==> src/rtl/cache_pkg.sv <==
// rtl/cache_pkg.sv - shared field widths and FSM state type for the data cache
// Purpose: address field widths, block width and controller state encoding
//          shared by dcache and dcache_fsm.
// Ports:   none (package).
package cache_pkg;

    localparam int TAG_W      = 3;
    localparam int INDEX_W    = 3;
    localparam int OFFSET_W   = 2;
    localparam int BLOCK_W    = 32;
    localparam int NUM_BLOCKS = 1 << INDEX_W;

    typedef enum logic [1:0] {
        S_IDLE,
        S_MEM_READ,
        S_MEM_WRITE,
        S_UPDATE
    } state_t;

endpackage

==> src/rtl/dcache_fsm.sv <==
// rtl/dcache_fsm.sv - miss-handling controller for the data cache
// Purpose: state register and next-state/output decode for refill and
//          write-back sequencing.
// Ports:   CLK, RESET (async active-low);
//          req, hit, dirty       - CPU request and indexed line status;
//          mem_busywait          - memory stall;
//          state                 - current state (drives datapath muxes);
//          busywait, mem_read, mem_write - CPU stall and memory requests.
module dcache_fsm
    import cache_pkg::*;
(
    input  logic   CLK,
    input  logic   RESET,
    input  logic   req,
    input  logic   hit,
    input  logic   dirty,
    input  logic   mem_busywait,
    output state_t state,
    output logic   busywait,
    output logic   mem_read,
    output logic   mem_write
);

    state_t next_state;

    always_ff @(posedge CLK or negedge RESET) begin
        if (!RESET) begin
            state <= S_IDLE;
        end else begin
            state <= next_state;
        end
    end

    always_comb begin
        next_state = state;
        busywait   = 1'b0;
        mem_read   = 1'b0;
        mem_write  = 1'b0;
        case (state)
            S_IDLE: begin
                // Only a miss seen here starts a transaction; a request that
                // has just been satisfied is a hit and passes through.
                if (req && !hit) begin
                    busywait   = 1'b1;
                    next_state = dirty ? S_MEM_WRITE : S_MEM_READ;
                end
            end
            S_MEM_WRITE: begin
                busywait  = 1'b1;
                mem_write = 1'b1;
                if (!mem_busywait) begin
                    next_state = S_MEM_READ;
                end
            end
            S_MEM_READ: begin
                busywait = 1'b1;
                mem_read = 1'b1;
                if (!mem_busywait) begin
                    next_state = S_UPDATE;
                end
            end
            S_UPDATE: begin
                busywait   = 1'b1;
                next_state = S_IDLE;
            end
            default: next_state = S_IDLE;
        endcase
    end

endmodule

==> src/rtl/dcache.sv <==
// rtl/dcache.sv - direct-mapped write-back write-allocate data cache
// Purpose: byte-wide CPU responder with a 32-bit block port toward memory.
// Ports:   CLK, RESET (async active-low);
//          READ, WRITE, ADDRESS, WRITEDATA -> READDATA, BUSYWAIT (CPU side);
//          MEM_READ, MEM_WRITE, MEM_ADDRESS, MEM_WRITEDATA -> memory requests;
//          MEM_READDATA, MEM_BUSYWAIT <- memory responses.
module dcache
    import cache_pkg::*;
(
    input  logic                CLK,
    input  logic                RESET,
    input  logic                READ,
    input  logic                WRITE,
    input  logic [7:0]          ADDRESS,
    input  logic [7:0]          WRITEDATA,
    output logic [7:0]          READDATA,
    output logic                BUSYWAIT,
    output logic                MEM_READ,
    output logic                MEM_WRITE,
    output logic [5:0]          MEM_ADDRESS,
    output logic [BLOCK_W-1:0]  MEM_WRITEDATA,
    input  logic [BLOCK_W-1:0]  MEM_READDATA,
    input  logic                MEM_BUSYWAIT
);

    logic [NUM_BLOCKS-1:0] valid;
    logic [NUM_BLOCKS-1:0] dirty;
    logic [TAG_W-1:0]      tags [NUM_BLOCKS];
    logic [BLOCK_W-1:0]    data [NUM_BLOCKS];

    logic [TAG_W-1:0]      req_tag;
    logic [INDEX_W-1:0]    index;
    logic [OFFSET_W-1:0]   offset;
    logic                  hit;
    logic                  req;
    logic                  write_hit;
    logic                  fill;
    state_t                state;

    assign req_tag = ADDRESS[7:5];
    assign index   = ADDRESS[4:2];
    assign offset  = ADDRESS[1:0];
    assign hit     = valid[index] && (tags[index] == req_tag);

    // A request held through reset must not raise BUSYWAIT.
    assign req       = (READ || WRITE) && RESET;
    // READ wins when both are asserted, so only a pure WRITE stores.
    assign write_hit = (state == S_IDLE) && WRITE && !READ && hit;
    assign fill      = (state == S_UPDATE);

    dcache_fsm u_fsm (
        .CLK          (CLK),
        .RESET        (RESET),
        .req          (req),
        .hit          (hit),
        .dirty        (valid[index] && dirty[index]),
        .mem_busywait (MEM_BUSYWAIT),
        .state        (state),
        .busywait     (BUSYWAIT),
        .mem_read     (MEM_READ),
        .mem_write    (MEM_WRITE)
    );

    always_ff @(posedge CLK or negedge RESET) begin
        if (!RESET) begin
            valid <= '0;
            dirty <= '0;
        end else if (fill) begin
            valid[index] <= 1'b1;
            dirty[index] <= 1'b0;
        end else if (write_hit) begin
            dirty[index] <= 1'b1;
        end
    end

    // Tags and data carry no reset; valid gates every use of them.
    always_ff @(posedge CLK) begin
        if (fill) begin
            tags[index] <= req_tag;
            data[index] <= MEM_READDATA;
        end else if (write_hit) begin
            data[index][{offset, 3'b000} +: 8] <= WRITEDATA;
        end
    end

    assign READDATA = ((state == S_IDLE) && READ && hit) ?
                      data[index][{offset, 3'b000} +: 8] : 8'h00;

    always_comb begin
        MEM_ADDRESS   = '0;
        MEM_WRITEDATA = '0;
        case (state)
            S_MEM_WRITE: begin
                MEM_ADDRESS   = {tags[index], index};
                MEM_WRITEDATA = data[index];
            end
            S_MEM_READ: begin
                MEM_ADDRESS = {req_tag, index};
            end
            default: begin
                MEM_ADDRESS   = '0;
                MEM_WRITEDATA = '0;
            end
        endcase
    end

endmodule

==> config.mk <==
export PLATFORM = ihp-sg13g2
export DESIGN_NAME = dcache
export DESIGN_NICKNAME = d
export VERILOG_FILES = /design/src/rtl/cache_pkg.sv /design/src/rtl/dcache_fsm.sv /design/src/rtl/dcache.sv
export SDC_FILE = /design/constraint.sdc
export NUM_CORES = 1
export LEC_CHECK = 0
export BUFFER_PORTS_ARGS = -buffer_cell sg13g2_buf_2
export CAP_MARGIN = 25
export CORE_UTILIZATION = 56
export DETAILED_ROUTE_END_ITERATION = 8
export GPL_ROUTABILITY_DRIVEN = 0
export PLACE_DENSITY_LB_ADDON = 0.05
export SETUP_SLACK_MARGIN = 0.4
export SYNTH_ARGS = -nofsm -noshare
export SYNTH_HDL_FRONTEND = slang
export SYNTH_SLANG_ARGS = --single-unit
==> constraint.sdc <==
create_clock -name CLK -period 1.3 [get_ports CLK]
set_input_delay 0 -clock CLK [delete_from_list [all_inputs] [get_ports CLK]]
set_output_delay 0 -clock CLK [all_outputs]
set_load 0.01 [all_outputs]
==> impl_metrics.py, run 1 <==
metrics = {
    "outcome": {
        "status": "complete, but fails checks",
        "violations": "negative setup slack",
    },
    "global_routing": {
        "grt_first_pass_wirelength_um": 150000,
        "grt_pass1_vias": 19966,
        "grt_start_max_net_pins": 9,
        "grt_usage_pct": 15.9,
        "antenna_found_initial": 0,
        "gr-total-overflow": 0,
    },
    "sta": {
        "rsz0062_at_grt": "true",
        "finalHoldViolCount": 0,
        "fanout_violations": 0,
        "fin_hold_ws_ns": 0.0784,
        "min_period_over_period_pct": 161,
        "setup-tns-final_ns": -174.23,
        "finalSetupViolCount": 279,
        "fmax_ghz": 0.478,
        "finalClockSkew_ns": 0.00894,
        "timing.final.crit_period_ns": 2.09,
        "fin_ws_ns": -0.791,
        "maxSlewViolCount": 0,
        "worst_pin_slew_ns": 0.454,
        "slew_headroom_pct": 81.9,
    },
    "cts": {
        "clkTransAtPathRegs_ns": 0.03,
        "clk_latency_ns": 0.31,
        "cts_root_buf": "buf_8",
        "tritoncts": "built",
        "cts_buffer_depth": 3,
        "cts_max_level": 3,
        "clock-sinks": 298,
        "cts_buffers": 47,
    },
    "drt": {
        "via_count": 21596,
        "drtIter0Drc": 1879,
        "drc_errors": 0,
        "ant_nets": 0,
        "drtPass1Iterations": 7,
        "viasPerCell": 6.58,
        "wl_um": 107000,
        "routedWlPerCell_um": 32.7,
    },
    "die": {
        "row_count": 65,
        "start_util_pct": 57.0,
        "dieArea_um2": 81200,
        "core_um2": 61300,
        "die_x_um": 285,
        "die_height_um": 285,
        "nWellTaps": 0,
        "io_pins": 102,
    },
    "layout": {
        "drive_gt1_share_pct": 22.8,
        "finalNetCount": 3334,
        "areaGrowthSynthToFinish_pct": 39.0,
        "antennaDiodeCount": 0,
        "utilization_pct": 79.2,
    },
    "placement": {
        "hpwl_um": 76800,
        "port_buffers": 101,
        "place_ws_ns": -0.641,
    },
    "logic_synthesis": {
        "synth_top_area_share_pct": 41.7,
        "synth.most_common_cell": "nand3_1",
        "synthFlopType": "dfrbpq_1",
        "syn_area_um2": 35000,
        "avgSynthCellArea_um2": 14.5,
        "yosysSeqAreaShare_pct": 41.7,
        "synth_commonest_cells": "nand3_1, nand2_1, nor2_1",
        "synth_area_leaders": "dfrbpq_1, nand3_1, a21oi_1",
        "postSynthCellCount": 2419,
        "yosysTopAreaCell": "dfrbpq_1",
        "ys_seq_elements": 298,
        "ys_types": 35,
        "ys_warn_count": 1,
    },
    "pwr": {
        "vdd_ir_drop_max_mv": 14.7,
        "power_leakage_nw": 1250,
        "power_density_nw_per_um2": 648,
    },
    "job": {
        "cap_violations": 0,
    },
    "worst_setup_path": {
        "crit_type": "register to output port",
        "worstPathRequired_ns": 1.30,
        "cp_max_fo": 2,
        "crit_path_end_kind": "output port",
        "critPathArrivalTime_ns": 2.09,
        "start_kind": "register",
    },
    "min_path": {
        "hp-class": "primary input to register",
    },
}
## flip-flops by register name (all words and copies together), names as in the netlist
signal,flops
data,256
dirty,8
tags,24
u_fsm.state,2
valid,8
## layout by cell type (no fill, tap or decap), types with 2 or more instances in the layout
cell	netlist	routed
nor2_2	6	27
nand3_1	528	528
a221oi_1	24	24
mux4_1	25	25
buf_4	19	86
o21ai_1	13	13
a22oi_1	60	60
a21oi_2	0	16
dfrbpq_1	298	257
nor2_1	307	286
and2_1	29	24
buf_2	94	226
a21oi_1	292	276
nor2b_2	2	6
mux2_1	83	80
inv_2	2	3
nand2_2	0	26
nor4_2	1	33
dlygate4sd3_1	0	4
buf_8	36	178
nand2_1	320	294
mux2_2	0	3
nand3b_1	2	2
nor2b_1	7	3
dfrbpq_2	0	41
and2_2	0	5
nand2b_1	5	4
inv_1	26	24
nand4_1	34	34
xor2_1	2	2
nor4_1	35	3
or4_1	4	4
or2_1	9	9
a21o_1	2	2
buf_1	147	293
buf_16	2	95
tiehi	1	280
## critical path: stages (launching register included)
cell and delay [ns]:
dfrbpq_1 0.17, mux2_1 0.12, mux2_1 0.13, a221oi_1 0.20
buf_1 0.13, buf_1 0.08, buf_2 0.08, buf_1 0.08
buf_1 0.08, buf_1 0.07, buf_2 0.07, buf_2 0.07
buf_1 0.07, buf_1 0.07, buf_1 0.08, buf_1 0.07
o21ai_1 0.08, buf_2 0.11
## through the flow
| stage | instance area, um^2 | instances | power (mW) |
|---|---|---|---|
| after floorplan | 37700 | 2698 | 18.5 |
| after global routing | 48600 | 3282 | 32.5 |
| final | 48600 | 3282 | 31.5 |
| after global placement | 42000 | 3109 | 21.2 |
| after detailed placement | 42100 | 3110 | 21.4 |
| after CTS | 44900 | 3194 | 29.7 |
## power breakdown
part           internal (mW)  switching (mW)  total (mW)
registers               13.3           0.621        13.9
logic                   4.71            4.90        9.61
clock network           5.07            2.90        7.98
total                   23.1            8.42        31.5
## per-layer routing
metal | track usage [%] | wire length (um) | part of all wire, % | vias to the layer above
Metal1 | - | - | - | 10133
Metal2 | 38.7 | 51100 | 48 | 10058
Metal3 | 25.1 | 45100 | 42 | 1378
Metal4 | 1.46 | 10800 | 10 | 27
Metal5 | 0 | 225 | 0.21 | -
## what timing repair did
action,4_1_cts,5_1_grt
setup buffers,30,88
hold buffers,4,0
hold endpoints to repair,9,0
gates resized for setup,67,373
endpoints found under the setup margin,347,347
pin swaps,50,222
## cell type report
| type | count | area (um^2) |
|---|---|---|
| Clock buffer | 50 | 2070 |
| Tie cell | 280 | 2030 |
| Sequential cell | 298 | 14700 |
| Timing Repair Buffer | 832 | 11900 |
| Multi-Input combinational cell | 1794 | 17700 |
| Fill cell | 2507 | 12700 |
| Inverter | 28 | 171 |
## final timing paths
check	start	endpoint	slack, ns	depth (start not counted)
hold reg to reg	valid[0]$_DFFE_PN0P_	valid[0]$_DFFE_PN0P_	0.29	1
max in group asynchronous	RESET	dirty[0]$_DFFE_PN0P_	0.72	3
setup reg to reg	tags[5][2]$_DFFE_PP_	data[6][8]$_DFFE_PP_	-0.74	16
setup / recovery	tags[5][2]$_DFFE_PP_	MEM_ADDRESS[5]	-0.79	17
hold / removal	ADDRESS[7]	tags[0][2]$_DFFE_PP_	0.08	3
min in group asynchronous	RESET	u_fsm.state[0]$_DFFE_PN0P_	0.27	2
## kinds of logic after synthesis
group	after synthesis	share of synthesized area, %
xor gates and xnor gates	3	0.125
DFF	298	41.7
buffers and inverters	326	9.41
other	1	0.0208
AOI/OAI and AO/OA	391	10.8
muxes	108	7.03
and+or+nand+nor	1292	30.8
(Power assumes the default switching activity.)
==> inputs of run 2 (changes only) <==
--- a/config.mk
+++ b/config.mk
@@ -5,13 +5,13 @@
 export SDC_FILE = /design/constraint.sdc
 export NUM_CORES = 1
 export LEC_CHECK = 0
-export BUFFER_PORTS_ARGS = -buffer_cell sg13g2_buf_2
+export BUFFER_PORTS_ARGS = -buffer_cell sg13g2_buf_4
 export CAP_MARGIN = 25
 export CORE_UTILIZATION = 56
 export DETAILED_ROUTE_END_ITERATION = 8
 export GPL_ROUTABILITY_DRIVEN = 0
 export PLACE_DENSITY_LB_ADDON = 0.05
-export SETUP_SLACK_MARGIN = 0.4
+export SETUP_SLACK_MARGIN = 0.02
 export SYNTH_ARGS = -nofsm -noshare
 export SYNTH_HDL_FRONTEND = slang
 export SYNTH_SLANG_ARGS = --single-unit
==> run 2 against run 1 <==
Against the previous run:
- the flow still finishes with violations (negative setup slack)
- clock power about the same
- total power fell by 1.9%
- largest cell class unchanged
- critical path type unchanged
- routed wire length down 4.1%
- hold slack worse by 0.038 ns
- global-route usage up 0.082 points
- via count shrank 1.5%
- critical path depth fell by 6
- sequential power about the same
==> impl_metrics.py, run 2 (synthesis results as in run 1) <==
metrics = {
    "die": {
        "io_pins": 102,
        "die_height_um": 285,
        "nWellTaps": 0,
        "die_x_um": 285,
        "dieArea_um2": 81200,
        "start_util_pct": 57.0,
        "row_count": 65,
        "core_um2": 61300,
    },
    "layout": {
        "final_area_um2": 47700,
        "areaGrowthSynthToFinish_pct": 36.3,
        "reg_top3": "data (256), tags (24)",
        "drive_gt1_share_pct": 22.1,
        "finalNetCount": 3248,
        "antennaDiodeCount": 0,
        "mostFrequentLayoutCell": "nand3_1",
        "largest_register_ffs": 256,
        "regMostFlops": "data",
        "final_cell_mix": "nand3_1, nand2_1, nor2_1",
    },
    "drt": {
        "routedWlPerCell_um": 32.2,
        "drc_errors": 0,
        "dr_wl_metal3_um": 44100,
        "via_count": 21269,
        "viasPerCell": 6.65,
        "wl_um": 103000,
        "ant_nets": 0,
        "metal2_length_um": 48000,
        "route.metal4.wl_um": 10400,
        "drtPass1Iterations": 6,
        "drtIter0Drc": 1843,
    },
    "pwr": {
        "power_density_nw_per_um2": 649,
        "power_leakage_nw": 1290,
        "vdd_ir_drop_max_mv": 15.6,
        "power_mw": 30.9,
    },
    "sta": {
        "finalClockSkew_ns": 0.0128,
        "rsz0062_at_grt": "true",
        "worst_pin_slew_ns": 0.401,
        "timing.final.crit_period_ns": 1.89,
        "fanout_violations": 0,
        "finalHoldViolCount": 0,
        "fmax_ghz": 0.529,
        "fin_hold_ws_ns": 0.0401,
        "setup-tns-final_ns": -131.55,
        "slew_headroom_pct": 84.0,
        "fin_ws_ns": -0.590,
        "finalSetupViolCount": 278,
        "min_period_over_period_pct": 145,
        "maxSlewViolCount": 0,
    },
    "cts": {
        "clkTransAtPathRegs_ns": 0.03,
        "cts_max_level": 3,
        "cts_buffers": 47,
        "clock-sinks": 298,
        "tritoncts": "built",
        "clk_latency_ns": 0.32,
        "cts_buffer_depth": 3,
        "cts_root_buf": "buf_8",
    },
    "placement": {
        "port_buffers": 101,
        "place_ws_ns": -0.627,
        "dpl_cell_area_um2": 42200,
        "hpwl_um": 76100,
    },
    "outcome": {
        "status": "complete, but fails checks",
        "violations": "negative setup slack",
    },
    "worst_setup_path": {
        "ff2ff_setup_slack_ns": -0.56,
        "worst-path-buf-inv": 4,
        "worstPathRequired_ns": 1.30,
        "cp_slowest_cell": "dfrbpq_1",
        "rr_startpoint": "tags[0][0]$_DFFE_PP_",
        "slowest_delay_ns": 0.19,
        "start_kind": "register",
        "cp_max_fo": 5,
        "crit_path_end_kind": "output port",
        "critPathArrivalTime_ns": 1.89,
        "critical-path-top-delay-family": "simple AND/OR/NAND/NOR gates",
        "crit_type": "register to output port",
        "path_cells": "mux2_1, a22oi_1, nand4_1, xor2_1, buf_1, nor4_2, nand3_1, buf_8, buf_16, nor2_2, buf_8",
        "worst_path_most_repeated_cell": "buf_8",
        "critical_path.startpoint": "tags[0][0]$_DFFE_PP_",
    },
    "global_routing": {
        "antenna_found_initial": 0,
        "grt_pass1_vias": 19860,
        "grt_first_pass_wirelength_um": 151000,
        "grt_usage_pct": 16.0,
        "gr-total-overflow": 0,
        "grt_start_max_net_pins": 9,
    },
    "job": {
        "cap_violations": 0,
    },
    "min_path": {
        "min-delay-start": "ADDRESS[6]",
        "hp-class": "primary input to register",
    },
}
run 2: changes by cell type in the layout (fill, tap and decap cells not counted), moves of 4 or more:
cell,delta
buf_2,-101
buf_4,+101
buf_1,-65
buf_16,-18
dfrbpq_1,+9
dfrbpq_2,-9
nor4_1,+7
nor4_2,-7
a21oi_1,+4
a21oi_2,-4
buf_8,-4
run 2: cell type report:
cell class,count,area [um^2]
Multi-Input combinational cell,1794,17600
Sequential cell,298,14700
Fill cell,2573,13700
Timing Repair Buffer,746,11100
Clock buffer,50,2070
Tie cell,280,2030
Inverter,28,163
run 2: per-layer routing:
| metal | share of wire (%) | up-vias | track usage, % |
|---|---|---|---|
| Metal2 | 47 | 9901 | 39.2 |
| Metal3 | 43 | 1367 | 25.1 |
| Metal4 | 10 | 42 | 1.41 |
| Metal5 | 0.32 | - | 0 |
| Metal1 | - | 9959 | - |
run 2: worst paths after layout:
check / end / depth (start not counted)
setup / recovery: READDATA[2] / 11
hold / removal: tags[0][1]$_DFFE_PP_ / 3
setup reg to reg: data[4][16]$_DFFE_PP_ / 14
hold reg to reg: valid[1]$_DFFE_PN0P_ / 1
max in group asynchronous: valid[0]$_DFFE_PN0P_ / 3
min in group asynchronous: dirty[6]$_DFFE_PN0P_ / 2
run 2: repair_timing:
action / in CTS / in global routing
pin swaps: 223 / 53
setup buffers: 36 / 37
hold buffers: 5 / 0
setup endpoints to repair: 308 / 308
endpoints found under the hold margin: 13 / 0
gates cloned: 0 / 0
resized for setup: 253 / 142
run 2: report_power, final:
group          internal, mW  switching [mW]  total [mW]
Combinational          4.41            4.63        9.04
Clock                  5.07            2.90        7.98
Sequential             13.3           0.599        13.9
Total                  22.8            8.13        30.9
run 2: metrics by stage:
stage                     util, %  std cells
final                        77.7       3196
after global routing         77.7       3196
after global placement       68.8       3082
after floorplan                 -       2698
after CTS                    76.0       3171
after detailed placement     68.8       3083
run 2: worst min-delay path, stage by stage:
cell    delay (ns)
buf_4         0.07
buf_1         0.12
mux2_1        0.13
==> inputs of run 3 (changes only) <==
--- a/config.mk
+++ b/config.mk
@@ -7,6 +7,7 @@
 export LEC_CHECK = 0
 export BUFFER_PORTS_ARGS = -buffer_cell sg13g2_buf_4
 export CAP_MARGIN = 25
+export CORE_ASPECT_RATIO = 0.75
 export CORE_UTILIZATION = 56
 export DETAILED_ROUTE_END_ITERATION = 8
 export GPL_ROUTABILITY_DRIVEN = 0
==> constraint.sdc (replaced) <==
create_clock -name CLK -period 1.3 [get_ports CLK]
set_input_delay 0 -clock CLK [delete_from_list [all_inputs] [get_ports CLK]]
set_output_delay 0 -clock CLK [all_outputs]
set_load 0.02 [all_outputs]
==> run 3 against run 2 <==
Against the previous run:
- the run still ends with negative setup slack unresolved
- sequential share of layout area is 1.1 points higher
- total power rose by 0.39%
- non-clock buffer count down 30
- via count down 3.7%
- fmax fell by 0.16%
- routed wire length shrank 0.68%
- critical path depth rose by 3
- worst setup slack got worse by 0.0031 ns
- highest routed layer unchanged
==> impl_metrics.py, run 3 (synthesis results as in run 1) <==
metrics = {
    "global_routing": {
        "grt_pass1_vias": 19769,
        "grt_first_pass_wirelength_um": 151000,
        "grt_usage_pct": 16.2,
        "grt_start_max_net_pins": 9,
        "gr-total-overflow": 0,
        "antenna_found_initial": 0,
    },
    "die": {
        "dieArea_um2": 81300,
        "nWellTaps": 0,
        "io_pins": 102,
        "row_count": 56,
        "die_height_um": 251,
        "core_um2": 61000,
        "start_util_pct": 57.4,
        "die_x_um": 324,
    },
    "sta": {
        "timing.final.crit_period_ns": 1.89,
        "finalHoldViolCount": 0,
        "maxSlewViolCount": 0,
        "rsz0062_at_grt": "true",
        "slew_headroom_pct": 81.3,
        "fin_ws_ns": -0.593,
        "fanout_violations": 0,
        "min_period_over_period_pct": 146,
        "finalSetupViolCount": 314,
        "finalClockSkew_ns": 0.00532,
        "fmax_ghz": 0.528,
        "worst_pin_slew_ns": 0.469,
    },
    "pwr": {
        "switching_share_pct": 26.6,
        "power_leakage_nw": 1320,
        "vdd_ir_drop_max_mv": 12.6,
        "p_int_mw": 22.8,
        "comb_power_share_pct": 27.8,
        "seq_power_share_pct": 44.7,
        "power_frac_clock_pct": 27.6,
        "power_density_nw_per_um2": 677,
        "switchingPower_mw": 8.25,
    },
    "cts": {
        "tritoncts": "built",
        "clock-sinks": 298,
        "cts_root_buf": "buf_16",
        "clk_latency_ns": 0.27,
        "cts_buffer_depth": 3,
        "cts_max_level": 3,
        "cts_buffers": 47,
        "clkTransAtPathRegs_ns": 0.02,
    },
    "drt": {
        "via_count": 20490,
        "ant_nets": 0,
        "drtPass1Iterations": 5,
        "wl_um": 102000,
        "drc_errors": 0,
        "viasPerCell": 6.47,
        "routedWlPerCell_um": 32.3,
        "drtIter0Drc": 1702,
    },
    "layout": {
        "mostFrequentLayoutCell": "nand3_1",
        "largest_register_ffs": 256,
        "stdcell_count": 3166,
        "reg_top3": "data (256), tags (24)",
        "areaGrowthSynthToFinish_pct": 31.1,
        "finalNetCount": 3218,
        "final_cell_mix": "nand3_1, nand2_1, nor2_1",
        "antennaDiodeCount": 0,
        "drive_gt1_share_pct": 17.5,
        "regMostFlops": "data",
    },
    "worst_setup_path": {
        "critPathArrivalTime_ns": 2.03,
        "start_kind": "register",
        "worstPathRequired_ns": 1.43,
        "worst_path_most_repeated_cell": "buf_16",
        "cp_max_fo": 8,
        "path_cells": "mux2_1, mux2_1, a221oi_1, xnor2_1, buf_8, buf_16, buf_4, buf_16, or4_1, buf_8, buf_16, buf_16, nand3_1, nand3_1",
        "cp_slowest_cell": "a221oi_1",
        "crit_type": "register to register",
        "crit_path_end_kind": "register",
        "slowest_delay_ns": 0.22,
    },
    "job": {
        "cap_violations": 0,
    },
    "min_path": {
        "hp-class": "primary input to register",
    },
    "placement": {
        "dp_cells": 3083,
        "place_ws_ns": -0.558,
        "hpwl_um": 78000,
        "port_buffers": 101,
    },
    "outcome": {
        "status": "complete, but fails checks",
        "violations": "negative setup slack",
    },
}
## run 3: cell types whose count changed in the layout (fill, tap and decap cells not counted), sizes merged
| cell | delta |
|---|---|
| dlygate4sd3 | -2 |
| buf | -28 |
## run 3: metal layers
metal | vias up | track usage (%) | wire, um
Metal1 | 9888 | - | -
Metal2 | 9516 | 38.7 | 48400
Metal3 | 1059 | 26.1 | 45600
Metal4 | 27 | 1.09 | 7970
Metal5 | - | 0 | 106
## run 3: power groups by stage
| stage | clock network [mW] | registers, mW | logic (mW) |
|---|---|---|---|
| final | 8.55 | 13.9 | 8.61 |
| after global routing | 8.84 | 13.9 | 9.26 |
| after CTS | 8.49 | 13.8 | 8.27 |
| after detailed placement | 0 | 13.9 | 7.87 |
| after global placement | 0 | 13.9 | 7.63 |
| after floorplan | 0 | 13.7 | 4.80 |
## run 3: layout make-up
type	instances	area [um^2]
Fill cell	2770	15100
Timing Repair Buffer	716	9420
Sequential cell	298	14600
Inverter	28	156
Clock buffer	50	2270
Multi-Input combinational cell	1794	17400
Tie cell	280	2030
## run 3: stage by stage
| stage | setup TNS [ns] | utilization, % | total power [mW] | hold WS (ns) | instance area (um^2) |
|---|---|---|---|---|---|
| 2_1_floorplan | -24.86 | - | 18.5 | 0.0970 | 37300 |
| 3_3_place_gp | -102.65 | 68.9 | 21.5 | 0.216 | 42000 |
| 3_5_place_dp | -123.45 | 68.9 | 21.8 | 0.218 | 42000 |
| 4_1_cts | -150.52 | 74.0 | 30.6 | 0.0537 | 45100 |
| 5_1_grt | -178.97 | 75.2 | 32.0 | 0.0625 | 45800 |
| 6_report | -148.36 | 75.2 | 31.0 | 0.117 | 45800 |
## run 3: timing repair
action,CTS,global route
pin swaps,70,89
hold endpoints to repair,8,0
hold buffers,3,0
resized for setup,75,61
setup buffers,19,16
setup endpoints to repair,313,321
## run 3: worst max-delay path: cells and delay by family, from the launching register on
family,cells,cell delay (ns)
compound gates,1,0.22
xor+xnor,1,0.15
buf+inv,7,0.59
flops,1,0.17
mux,2,0.24
simple gates,3,0.38
## run 3: final timing paths
path	start	end	slack [ns]	cells past startpoint
hold reg to reg	valid[0]$_DFFE_PN0P_	valid[0]$_DFFE_PN0P_	0.28	1
min in group asynchronous	RESET	u_fsm.state[0]$_DFFE_PN0P_	0.32	2
setup reg to reg	tags[5][2]$_DFFE_PP_	data[0][3]$_DFFE_PP_	-0.59	14
setup / recovery	tags[5][2]$_DFFE_PP_	data[0][3]$_DFFE_PP_	-0.59	14
hold / removal	ADDRESS[5]	tags[2][0]$_DFFE_PP_	0.12	3
max in group asynchronous	RESET	valid[4]$_DFFE_PN0P_	0.63	3
